**config.mk**
```make
export PLATFORM = ihp-sg13g2
export DESIGN_NAME = neuro_update_scheduler
export DESIGN_NICKNAME = d
export VERILOG_FILES = /design/src/rtl/neuro_update_scheduler.sv
export SDC_FILE = /design/constraint.sdc
export NUM_CORES = 1
export LEC_CHECK = 0
export BUFFER_PORTS_ARGS = -buffer_cell sg13g2_buf_2
export CORE_ASPECT_RATIO = 2
export CORE_MARGIN = 18
export CORE_UTILIZATION = 35
export DETAILED_ROUTE_END_ITERATION = 6
export HOLD_SLACK_MARGIN = 0.05
export PLACE_DENSITY = 0.63
export SLEW_MARGIN = 20
export SYNTH_ARGS = -nofsm -noshare
export SYNTH_HDL_FRONTEND = slang
export SYNTH_SLANG_ARGS = --single-unit
```
**constraint.sdc**
```tcl
create_clock -name clk -period 1.7 [get_ports clk]
set_input_delay 0.34 -clock clk [delete_from_list [all_inputs] [get_ports clk]]
set_output_delay 0.34 -clock clk [all_outputs]
set_load 0.01 [all_outputs]
```
**src/rtl/neuro_update_scheduler.sv**
```systemverilog
// neuro_update_scheduler: a programmable prescaler produces update ticks. Each accepted
// tick starts a round-robin scan that turns the level-sensitive regulator requests into
// one-cycle inc/dec/fast/setval strobes, one resource per cycle. A per-resource
// refractory counter blocks updates for a number of ticks after a setval.
module neuro_update_scheduler #(
    parameter int unsigned N_RES      = 4,
    parameter int unsigned PRESCALE_W = 8,
    parameter int unsigned HOLD_TICKS = 3
) (
    input  logic                  clk,
    input  logic                  rst_n,
    input  logic                  enable,
    input  logic [PRESCALE_W-1:0] period,
    input  logic [N_RES-1:0]      req_inc,
    input  logic [N_RES-1:0]      req_dec,
    input  logic [N_RES-1:0]      req_fast,
    input  logic [N_RES-1:0]      req_set,
    output logic [N_RES-1:0]      inc,
    output logic [N_RES-1:0]      dec,
    output logic [N_RES-1:0]      fast,
    output logic [N_RES-1:0]      setval,
    output logic                  tick,
    output logic                  busy,
    output logic                  overrun
);
    localparam int unsigned IW  = (N_RES > 1) ? $clog2(N_RES) : 1;
    localparam int unsigned IW1 = IW + 1;
    localparam logic [IW-1:0] LAST_SLOT = IW'(N_RES - 1);
    localparam logic [IW:0]   N_RES_W   = IW1'(N_RES);
    localparam logic [3:0]    HOLD      = 4'(HOLD_TICKS);

    typedef enum logic {StIdle, StScan} state_t;

    state_t                  state_q, state_d;
    logic [PRESCALE_W-1:0]   cnt_q;
    logic                    tick_q;
    logic [IW-1:0]           ptr_q, ptr_d;
    logic [IW-1:0]           slot_q, slot_d;
    logic [3:0]              refr_q [N_RES];
    logic [3:0]              refr_d [N_RES];
    logic [N_RES-1:0]        blk_q, blk_d;
    logic [N_RES-1:0]        inc_q, inc_d, dec_q, dec_d;
    logic [N_RES-1:0]        fast_q, fast_d, set_q, set_d;
    logic                    ovr_q, ovr_d;
    logic [IW:0]             sum;
    logic [IW:0]             sel_w;
    logic [IW-1:0]           sel;

    // Resource sampled this slot: (ptr + slot) mod N_RES.
    assign sum   = {1'b0, ptr_q} + {1'b0, slot_q};
    assign sel_w = (sum >= N_RES_W) ? sum - N_RES_W : sum;
    assign sel   = sel_w[IW-1:0];

    // Prescaler: count 0..period, registered one-cycle tick on wrap; holds while disabled.
    always_ff @(posedge clk or negedge rst_n) begin
        if (!rst_n) begin
            cnt_q  <= '0;
            tick_q <= 1'b0;
        end else if (enable) begin
            if (cnt_q == period) begin
                cnt_q  <= '0;
                tick_q <= 1'b1;
            end else begin
                cnt_q  <= cnt_q + 1'b1;
                tick_q <= 1'b0;
            end
        end else begin
            tick_q <= 1'b0;
        end
    end

    // Scan state, round-robin pointer, refractory counters and registered strobes.
    always_ff @(posedge clk or negedge rst_n) begin
        if (!rst_n) begin
            state_q <= StIdle;
            ptr_q   <= '0;
            slot_q  <= '0;
            refr_q  <= '{default: '0};
            blk_q   <= '0;
            inc_q   <= '0;
            dec_q   <= '0;
            fast_q  <= '0;
            set_q   <= '0;
            ovr_q   <= 1'b0;
        end else begin
            state_q <= state_d;
            ptr_q   <= ptr_d;
            slot_q  <= slot_d;
            refr_q  <= refr_d;
            blk_q   <= blk_d;
            inc_q   <= inc_d;
            dec_q   <= dec_d;
            fast_q  <= fast_d;
            set_q   <= set_d;
            ovr_q   <= ovr_d;
        end
    end

    // Next-state: accept ticks in IDLE, decide one resource per SCAN cycle.
    always_comb begin
        state_d = state_q;
        ptr_d   = ptr_q;
        slot_d  = slot_q;
        refr_d  = refr_q;
        blk_d   = blk_q;
        inc_d   = '0;
        dec_d   = '0;
        fast_d  = '0;
        set_d   = '0;
        ovr_d   = ovr_q;
        unique case (state_q)
            StIdle: begin
                if (tick_q) begin
                    state_d = StScan;
                    slot_d  = '0;
                    // Blocking uses the count as it stood when the tick arrived, so a
                    // setval suppresses exactly HOLD_TICKS following scans.
                    for (int i = 0; i < N_RES; i++) begin
                        blk_d[i] = (refr_q[i] != 4'd0);
                        if (refr_q[i] != 4'd0) refr_d[i] = refr_q[i] - 4'd1;
                    end
                end
            end
            StScan: begin
                if (tick_q) ovr_d = 1'b1;
                if (!blk_q[sel]) begin
                    if (req_set[sel]) begin
                        set_d[sel]  = 1'b1;
                        refr_d[sel] = HOLD;
                    end else if (!(req_inc[sel] && req_dec[sel])) begin
                        inc_d[sel]  = req_inc[sel];
                        dec_d[sel]  = req_dec[sel];
                        fast_d[sel] = req_fast[sel] & (req_inc[sel] | req_dec[sel]);
                    end
                end
                if (slot_q == LAST_SLOT) begin
                    state_d = StIdle;
                    ptr_d   = (ptr_q == LAST_SLOT) ? '0 : ptr_q + 1'b1;
                end else begin
                    slot_d = slot_q + 1'b1;
                end
            end
            default: state_d = StIdle;
        endcase
    end

    assign inc     = inc_q;
    assign dec     = dec_q;
    assign fast    = fast_q;
    assign setval  = set_q;
    assign tick    = tick_q;
    assign busy    = (state_q == StScan);
    assign overrun = ovr_q;

endmodule
```
==> results of run 1 <==
## worst max-delay path by stage
| stage | start | endpoint | slack [ps] |
|---|---|---|---|
| after floorplan | ptr_q[1] | refr_q[2] | 220 |
| after global placement | slot_q[1] | fast[3] | 120 |
| after detailed placement | ptr_q[1] | fast[3] | 100 |
| after CTS | ptr_q[1] | fast[3] | 60 |
| after global routing | slot_q[1] | fast[3] | 40 |
| final | ptr_q[1] | refr_q[6] | 130 |
## Yosys cell counts
master    count
nand4_1       3
mux2_2        1
a221oi_1      4
nor2_2        1
inv_1        22
nor2b_1       5
nor2_1       27
a21oi_1      14
mux2_1       14
xor2_1       12
or2_1         4
buf_2         1
nand3b_1      1
buf_4         1
dfrbpq_1     51
and3_1        1
buf_1        10
nor4_1        6
xnor2_1      11
o21ai_1      22
nand2_1      14
and4_1        1
nand2b_1      7
nor3_1       11
nand2_2       2
a21o_1        7
nand3_1      13
a22oi_1       9
and2_1       14
## timing repair
| item | in CTS | in global routing |
|---|---|---|
| endpoints found under the setup margin | 0 | 4 |
| gates resized for setup | 0 | 1 |
| setup buffers | 0 | 2 |
## layout make-up
class,instances,share of cell area
sequential,51,0.445
inverter,22,0.0213
timing repair buffer,73,0.110
clock inverter,5,0.00485
multi-input combinational,204,0.381
clock buffer,9,0.0378
## through the flow
stage	setup WS, ps	hold slack, ps	utilization
floorplan	216	262	-
global placement	124	276	0.399
detailed placement	99.2	280	0.399
CTS	55.7	291	0.417
global route	36.6	304	0.418
finish	133	287	0.418
## placed cells by master (no fill, tap or decap), types with 12 or more instances in the layout
cell	synthesis	routed
nand2_1	14	14
buf_2	1	48
and2_1	14	14
nor2_1	27	27
nand3_1	13	13
buf_1	10	25
dfrbpq_1	51	51
a21oi_1	14	14
mux2_1	14	14
xor2_1	12	12
inv_1	22	27
o21ai_1	22	22
## state kept, by name (all words and copies together) (netlist names)
signal	flops
refr_q	16
cnt_q	8
blk_q	4
dec	4
fast	4
inc	4
setval	4
ptr_q	2
slot_q	2
busy	1
overrun	1
tick	1
## routing by layer
| layer | up-vias | share of wire |
|---|---|---|
| Metal1 | 1178 | - |
| Metal2 | 1045 | 0.57 |
| Metal3 | 40 | 0.41 |
| Metal4 | 0 | 0.025 |
| Metal5 | - | 0 |
## cells by family (layout without fill, tap and decap cells)
group | after synthesis | count (layout) | synth area share
simple gates | 110 | 110 | 0.197
compound gates | 56 | 56 | 0.118
flops | 51 | 51 | 0.515
buf+inv | 34 | 109 | 0.0445
xor+xnor | 23 | 23 | 0.0688
mux | 15 | 15 | 0.0565
## power groups by stage
| stage | combinational, mW | clock (mW) | sequential, mW |
|---|---|---|---|
| finish | 1.26 | 0.690 | 2.17 |
| global route | 1.40 | 0.751 | 2.20 |
| CTS | 1.24 | 0.716 | 2.17 |
| detailed placement | 1.23 | 0 | 2.18 |
| global placement | 1.21 | 0 | 2.17 |
| floorplan | 0.960 | 0 | 2.11 |
==> key figures, run 1 <==
Global route
  • GRT Metal3 Usage: 0.0742
  • Vias in the first global route: 2251
  • GRT Total Usage: 0.0541
  • GRT Max-Usage Layer: Metal2
  • Grt Metal2 use: 0.150
  • Gr ovfl total: 0
  • Metal4 Use GR: 0.000379
  • Initial antenna violation count: 0
  • Largest net degree at the start of global routing: 9
  • Global-route wire length before repair: about 14 mm

STA
  • Final Hold Fails: 0
  • Post-Route Setup TNS: 0 ps
  • Worst-margin pin slew: 282 ps
  • Clock Skews: ~4.7 ps
  • Final period util: 0.922
  • Max-fanout violation count: 0
  • Rel. slew slack: 0.887
  • Fin crit period: ~1600 ps
  • Count of final setup violators: 0
  • Final Max Slew Viols: 0
  • Unrepaired setup endpoints after global routing: no
  • Fmax: roughly 640 MHz

Clocking
  • Root buffer cell: buf_8
  • Cts bufs inserted: 9
  • H-tree Lvls: 3
  • CTS max path bufs: 2
  • # hold bufs at CTS: 0
  • Clock latency on the worst-skew pair: about 180 ps
  • Clock-pin slew on the worst setup and hold paths: 30 ps
  • CTS Sinks: between 50 and 60
  • CTS tree: done

Power and ir drop
  • Power, Total: between 4 and 5 mW
  • Sw power: between 1 and 1.5 mW
  • Max VDD drop: around 6.3 mV
  • Flop pwr share: 0.526
  • Pwr Density: 733 nW/um^2
  • P_leak: between 500 and 600 nW
  • Clk pwr share: 0.168
  • Logic pwr share: 0.306
  • Internal: roughly 2.9 mW
  • Switching share of power: 0.284

Final layout
  • Nets: 388
  • Post-Layout Cell Count: 364
  • Share of cells above drive strength 1: 0.168
  • Area of the multi-input gates: 2140 um^2
  • Fillcell total: 873
  • ANT cells: 0
  • Synthesis-to-layout area growth: 15.7%
  • Final instance area: ~5600 um^2
  • Register area: between 2000 and 2500 um^2

Setup path
  • CP endpoint kind: flip-flop
  • R2R Path Start: ptr_q[1]
  • Worst path required time: about 1800 ps
  • Worst path bufs/invs: 2
  • Crit path DAT: around 1600 ps
  • Crit path depth: 8
  • Slowest stage delay, CP: roughly 220 ps
  • Worst setup SP type: flip-flop
  • CP max stage cell: dfrbpq_1
  • Crit Path Max Fanout: 7
  • FF-to-FF End: refr_q[6]
  • CP cell instances: xor2_1, buf_2, mux2_1, a22oi_1, a221oi_1, buf_1, o21ai_1, a21o_1
  • R2R cell count: 8
  • Critical path's top delay family: compound AO/OA/AOI/OAI gates
  • WS Path Type: flip-flop to flip-flop
  • Worst reg2reg setup slack: between 100 and 150 ps

Worst hold path
  • Hold EP: overrun
  • Worst Hold Class: flip-flop to flip-flop
  • Worst Hold Launch: overrun
  • WHS Path Cells: 1

Synth
  • Synth cell types: 29
  • Mapped Cells: roughly 290
  • Post-Syn Area: about 4900 um^2
  • Post-synth top area cell: dfrbpq_1
  • Syn nets: between 300 and 400
  • Synthesis warning total: 1
  • Flops & latches, synth: 51
  • Post-synthesis average cell area: approximately 17 um^2
  • Yosys top cell area share: 0.515
  • Seq/Total Area, Yosys: 0.515
  • Ranking of synthesized cells by area: dfrbpq_1 (51%), mux2_1 (5.2%), o21ai_1 (4.1%)

Placed design
  • Detailed Place HPWL: 7.34 mm
  • Gpl congestion: about 0.52
  • PortBufs: 45
  • Dpl cell area: around 5400 um^2
  • Cell total after placement: 348

Drt
  • Antenna-violating nets left: 0
  • Wire length on Metal4: 233 um
  • TritonRoute pass-1 iters: 4
  • Metal3 routed WL: around 3.7 mm
  • Wl on Metal2: roughly 5.2 mm
  • DRC viols: 0
  • DR WL/cell: around 25 um
  • Via count: roughly 2300
  • DR vias/cell: about 6.2
  • Initial DRC Count: around 110
  • Routed wire length: 9.18 mm

Floorplan
  • Core box area: between 10000 and 15000 um^2
  • N_taps: 0
  • Die span in y: 203 um
  • Row count: between 40 and 50
  • Starting Density: 0.362
  • Top Ports: between 40 and 50
  • Die width: approximately 120 um
  • Die area: 24100 um^2

Run
  • Total of max-cap violations: 0

Run status
  • Run status: completed
(Power assumes the default switching activity.)
==> run 2, diff against run 1 <==
--- a/config.mk
+++ b/config.mk
@@ -7,7 +7,6 @@
 export LEC_CHECK = 0
 export BUFFER_PORTS_ARGS = -buffer_cell sg13g2_buf_2
 export CORE_ASPECT_RATIO = 2
-export CORE_MARGIN = 18
 export CORE_UTILIZATION = 35
 export DETAILED_ROUTE_END_ITERATION = 6
 export HOLD_SLACK_MARGIN = 0.05
==> run 2 against run 1 <==
Clock skew barely moved. Hold slack lost 6.0 ps. Power increased by 1.4%. First-iteration DRC count increased by 22%. Core utilization rose by 0.46 points. Critical endpoint is now fast[0]. Worst setup slack lost 44 ps.
==> key figures, run 2 (synthesis results as in run 1) <==
Setup path
  • Crit path DAT: 1630 ps (about the same)
  • Worst setup SP type: flip-flop
  • Crit path launch: slot_q[1]
  • CP endpoint kind: flip-flop
  • Crit path depth: 7 (-1)
  • Worst path required time: 1720 ps (-40 ps)
  • CP max stage cell: xnor2_1
  • Most used cell, CP: xnor2_1
  • Critical path's top delay family: XOR/XNOR gates
  • R2R cell count: 7 (-1)
  • FF-to-FF End: fast[0]
  • Worst path bufs/invs: 1 (-1)
  • Crit Path Max Fanout: 5 (-2)
  • Worst reg2reg setup slack: 90 ps (-40 ps)
  • WS Path Type: flip-flop to flip-flop
  • Slowest stage delay, CP: 240 ps (+20 ps)
  • Worst setup path endpoint: fast[0]
  • R2R Path Start: slot_q[1]
  • CP cell instances: xnor2_1, buf_2, mux2_1, a221oi_1, o21ai_1, xnor2_1, nor4_1

Drt
  • DR WL/cell: 25.6 um (+1.5%)
  • DRC viols: 0 (unchanged)
  • Initial DRC Count: 137 (+22%)
  • Antenna-violating nets left: 0 (unchanged)
  • TritonRoute pass-1 iters: 4 (unchanged)
  • Via count: 2256 (-0.31%)
  • DR vias/cell: 6.10 (-1.9%)
  • Routed wire length: 9.47 mm (+3.2%)

STA
  • Worst-margin pin slew: 309 ps (+26.8 ps)
  • Final Max Slew Viols: 0 (unchanged)
  • Max-fanout violation count: 0 (unchanged)
  • Clock Skews: 5.00 ps (+0.269 ps)
  • Final period util: 0.948 (+0.0260)
  • Count of final setup violators: 0 (unchanged)
  • Post-Route Setup TNS: 0 ps (unchanged)
  • Rel. slew slack: 0.877 (-0.0107)
  • Hold_ws: 281 ps (-5.96 ps)
  • Fin crit period: 1610 ps (+44.2 ps)
  • Fmax: 621 MHz (-2.7%)
  • Final Hold Fails: 0 (unchanged)
  • Unrepaired setup endpoints after global routing: yes

Clocking
  • CTS tree: done
  • Cts bufs inserted: 9 (unchanged)
  • Clock-pin slew on the worst setup and hold paths: 30 ps (about the same)
  • Clock latency on the worst-skew pair: 180 ps (about the same)
  • Root buffer cell: buf_8
  • # hold bufs at CTS: 0 (unchanged)
  • CTS max path bufs: 2 (unchanged)
  • CTS Sinks: 51 (unchanged)
  • H-tree Lvls: 3 (unchanged)

Placed design
  • Detailed Place HPWL: 7.61 mm (+3.7%)
  • PortBufs: 45 (unchanged)
  • Gpl congestion: 0.538 (+3.9%)
  • Dpl cell area: 5390 um^2 (+0.58%)
  • Cell total after placement: 350 (+0.57%)

Final layout
  • Top reg by flops: refr_q
  • Final instance area: 5670 um^2 (+1.1%)
  • Synthesis-to-layout area growth: 16.9%
  • Most common cell after layout, fill and taps aside: dfrbpq_1
  • Fillcell total: 841 (-3.7%)
  • Fin util: 0.423 (+0.00460)
  • Commonest cells after routing, fill and taps aside: dfrbpq_1 (51), buf_2 (49), buf_1 (29), inv_1 (27), nor2_1 (27)
  • Post-Layout Cell Count: 370 (+1.6%)
  • ANT cells: 0 (unchanged)
  • Biggest regs: refr_q (16), cnt_q (8)
  • Nets: 394 (+1.5%)
  • Max reg flops: 16 (unchanged)
  • Share of cells above drive strength 1: 0.170 (+0.00269)

Floorplan
  • Die width: 118 um (-0.84%)
  • Die area: 23800 um^2 (-1.3%)
  • Starting Density: 0.362 (unchanged)
  • N_taps: 0 (unchanged)
  • Core box area: 13400 um^2 (unchanged)
  • Top Ports: 46 (unchanged)
  • Row count: 43 (unchanged)
  • Die span in y: 202 um (-0.49%)

Global route
  • Initial antenna violation count: 0 (unchanged)
  • Gr ovfl total: 0 (unchanged)
  • GRT Total Usage: 0.0573 (+0.00321)
  • Global-route wire length before repair: 14.8 mm (+3.1%)
  • Vias in the first global route: 2243 (-0.36%)
  • Largest net degree at the start of global routing: 9 (unchanged)

Power and ir drop
  • P_leak: 508 nW (about the same)
  • Pwr Density: 736 nW/um^2 (+0.34%)
  • Max VDD drop: 4.80 mV (-23%)

Run status
  • Run status: completed

Worst hold path
  • Worst Hold Class: flip-flop to flip-flop

Run
  • Total of max-cap violations: 0 (unchanged)
-- run 2: changes by cell type in the layout (fill, tap and decap cells not counted) --
cell / before / now
buf_1: 25 / 29
buf_2: 48 / 49
buf_8: 9 / 10
-- run 2: layer usage --
layer | global-route usage | share of wire | wire [um] | vias up
Metal3 | 0.0759 | 0.39 | 3690 | 30
Metal5 | 0 | 0 | 0 | -
Metal1 | - | - | - | 1195
Metal2 | 0.165 | 0.60 | 5680 | 1031
Metal4 | 0 | 0.011 | 106 | 0
-- run 2: worst min path at each step --
| stage | endpoint | startpoint | cells past startpoint |
|---|---|---|---|
| 2_1_floorplan | blk_q[1] | blk_q[1] | 2 |
| 3_3_place_gp | overrun | overrun | 1 |
| 3_5_place_dp | overrun | overrun | 1 |
| 4_1_cts | overrun | overrun | 1 |
| 5_1_grt | overrun | overrun | 1 |
| 6_report | overrun | overrun | 1 |
-- run 2: layout make-up --
class	count	area (um^2)	area share
clock buffers	9	212	0.0374
flip-flops and latches	51	2500	0.440
multi-input cells	204	2140	0.377
clock inverters	5	27.2	0.00480
inverters	22	120	0.0211
repair buffers	79	679	0.120
-- run 2: where the power goes --
| group | internal, mW | switching (mW) |
|---|---|---|
| Combinational | 0.602 | 0.709 |
| Sequential | 1.98 | 0.195 |
| Clock | 0.398 | 0.294 |
-- run 2: timing repair --
item | 4_1_cts | 5_1_grt
gates resized for setup | 0 | 2
setup buffers | 0 | 6
setup endpoints to repair | 0 | 11
-- run 2: through the flow --
stage	total power, mW	setup slack [ps]
floorplan	3.07	216
global placement	3.40	148
detailed placement	3.43	87.9
CTS	4.13	64.4
global route	4.40	-11.2
finish	4.17	89.2
==> run 3, diff against run 2 <==
--- a/config.mk
+++ b/config.mk
@@ -8,6 +8,8 @@
 export BUFFER_PORTS_ARGS = -buffer_cell sg13g2_buf_2
 export CORE_ASPECT_RATIO = 2
 export CORE_UTILIZATION = 35
+export CTS_BUF_LIST = sg13g2_buf_4
+export CTS_CLUSTER_DIAMETER = 80
 export DETAILED_ROUTE_END_ITERATION = 6
 export HOLD_SLACK_MARGIN = 0.05
 export PLACE_DENSITY = 0.63
==> run 3 against run 2 <==
Core utilization decreased by 0.59 points. Sequential power is essentially flat. Clock skew is 4.9 ps higher. Final cell count is the same. Combinational power is essentially flat. Critical path type unchanged. Highest routed layer unchanged.
==> key figures, run 3 (synthesis results as in run 1) <==
Power and ir drop
  • Pwr Density: 704 nW/um^2 (-4.4%)
  • Internal: 2.78 mW (-6.7%)
  • Max VDD drop: 4.22 mV (-12%)
  • Sw power: 1.16 mW (-3.3%)
  • Flop pwr share: 0.550 (+0.030)
  • Power, Total: 3.94 mW (-5.7%)
  • Switching share of power: 0.295 (+0.00750)
  • Logic pwr share: 0.332 (+0.018)
  • Clk pwr share: 0.118 (-0.048)
  • P_leak: 508 nW (+0.16%)

Drt
  • DR WL/cell: 25.5 um (-0.31%)
  • Initial DRC Count: 113 (-18%)
  • Via count: 2228 (-1.2%)
  • DRC viols: 0 (unchanged)
  • Routed wire length: 9.45 mm (-0.31%)
  • DR vias/cell: 6.02 (-1.2%)
  • TritonRoute pass-1 iters: 4 (unchanged)
  • Antenna-violating nets left: 0 (unchanged)

Placed design
  • Dpl cell area: 5390 um^2 (unchanged)
  • Gpl congestion: 0.538 (unchanged)
  • Detailed Place HPWL: 7.61 mm (unchanged)
  • PortBufs: 45 (unchanged)

STA
  • Fin crit period: 1600 ps (-6.53 ps)
  • Count of final setup violators: 0 (unchanged)
  • Final period util: 0.944 (-0.00384)
  • Unrepaired setup endpoints after global routing: no
  • Hold_ws: 286 ps (+5.17 ps)
  • Fmax: 623 MHz (+0.41%)
  • Clock Skews: 9.93 ps (+4.93 ps)
  • Post-Route Setup TNS: 0 ps (unchanged)
  • Max-fanout violation count: 0 (unchanged)
  • Rel. slew slack: 0.878 (+0.00104)
  • Final Hold Fails: 0 (unchanged)
  • Final Max Slew Viols: 0 (unchanged)
  • Worst-margin pin slew: 306 ps (-2.61 ps)

Floorplan
  • Starting Density: 0.362 (unchanged)
  • N_taps: 0 (unchanged)
  • Top Ports: 46 (unchanged)
  • Row count: 43 (unchanged)
  • Core box area: 13400 um^2 (unchanged)
  • Die area: 23800 um^2 (unchanged)
  • Die width: 118 um (unchanged)
  • Die span in y: 202 um (unchanged)

Final layout
  • Final instance area: 5590 um^2 (-1.4%)
  • Top reg by flops: refr_q
  • ANT cells: 0 (unchanged)
  • Fillcell total: 853 (+1.4%)
  • Synthesis-to-layout area growth: 15.3%
  • Most common cell after layout, fill and taps aside: dfrbpq_1
  • Share of cells above drive strength 1: 0.173 (+0.00270)
  • Nets: 394 (unchanged)
  • Commonest cells after routing, fill and taps aside: dfrbpq_1 (50), buf_2 (49), buf_1 (29), inv_1 (27), nor2_1 (27)
  • Max reg flops: 16 (unchanged)
  • Biggest regs: refr_q (16), cnt_q (8)

Clocking
  • CTS Sinks: 51 (unchanged)
  • Clock latency on the worst-skew pair: 230 ps (+50 ps)
  • Cts bufs inserted: 9 (unchanged)
  • H-tree Lvls: 3 (unchanged)
  • Root buffer cell: buf_4
  • Clock-pin slew on the worst setup and hold paths: 50 ps (+20 ps)
  • CTS tree: done
  • # hold bufs at CTS: 0 (unchanged)
  • CTS max path bufs: 2 (unchanged)

Global route
  • GRT Total Usage: 0.0569 (-0.000476)
  • Initial antenna violation count: 0 (unchanged)
  • Largest net degree at the start of global routing: 9 (unchanged)
  • Vias in the first global route: 2246 (+0.13%)
  • Global-route wire length before repair: 14.7 mm (-0.20%)
  • Gr ovfl total: 0 (unchanged)

Worst hold path
  • WHS Path Cells: 1 (unchanged)
  • Worst Hold Class: flip-flop to flip-flop

Run
  • Total of max-cap violations: 0 (unchanged)

Setup path
  • R2R cell count: 7 (unchanged)
  • WS Path Type: flip-flop to flip-flop
  • Worst path required time: 1770 ps (+50 ps)
  • CP endpoint kind: flip-flop
  • Worst setup SP type: flip-flop
  • Crit path DAT: 1680 ps (+50 ps)
  • Crit Path Max Fanout: 5 (unchanged)

Run status
  • Run status: completed
run 3: changes by cell type in the layout (fill, tap and decap cells not counted):
cell and change:
dfrbpq_2 +1, buf_4 +9, buf_8 -9, dfrbpq_1 -1
run 3: per-layer routing:
layer	vias up	track usage	wire, um
Metal1	1193	-	-
Metal2	1005	0.164	5660
Metal3	30	0.0755	3690
Metal4	0	0	95
Metal5	-	0	0
run 3: per-stage QoR:
stage,util,worst slack [ps],cells
after detailed placement,0.401,87.9,350
after CTS,0.413,52.0,364
final,0.417,95.7,370
after global placement,0.401,148,350
after global routing,0.417,3.15,370
after floorplan,-,216,289
run 3: critical path: stages, from the launching register on:
cell,delay [ps]
dfrbpq_1,230
xnor2_1,230
buf_2,160
mux2_1,160
a221oi_1,150
o21ai_1,160
xnor2_1,170
nor4_1,180
run 3: final timing paths:
path | start | end | slack, ps
max reg2reg | ptr_q[1] | fast[0] | 100
max in group asynchronous | rst_n | inc[2] | 960
min | overrun | overrun | 290
min in group asynchronous | rst_n | refr_q[15] | 360
min reg2reg | overrun | overrun | 290
max | ptr_q[1] | fast[0] | 100
run 3: final cells by class:
type | count | area, um^2 | area share
clock buffers | 9 | 131 | 0.0234
clock inverters | 5 | 27.2 | 0.00487
inverters | 22 | 120 | 0.0214
multi-input cells | 204 | 2140 | 0.382
flip-flops and latches | 51 | 2500 | 0.447
repair buffers | 79 | 679 | 0.121
run 3: power by group through the flow:
stage	logic, mW	clock network, mW	registers [mW]
after detailed placement	1.24	0	2.19
after floorplan	0.960	0	2.11
after CTS	1.24	0.477	2.16
final	1.31	0.464	2.17
after global routing	1.44	0.526	2.20
after global placement	1.22	0	2.18
run 3: timing repair:
action,CTS,global route
endpoints found under the setup margin,0,14
setup buffers,0,6
resized for setup,0,3
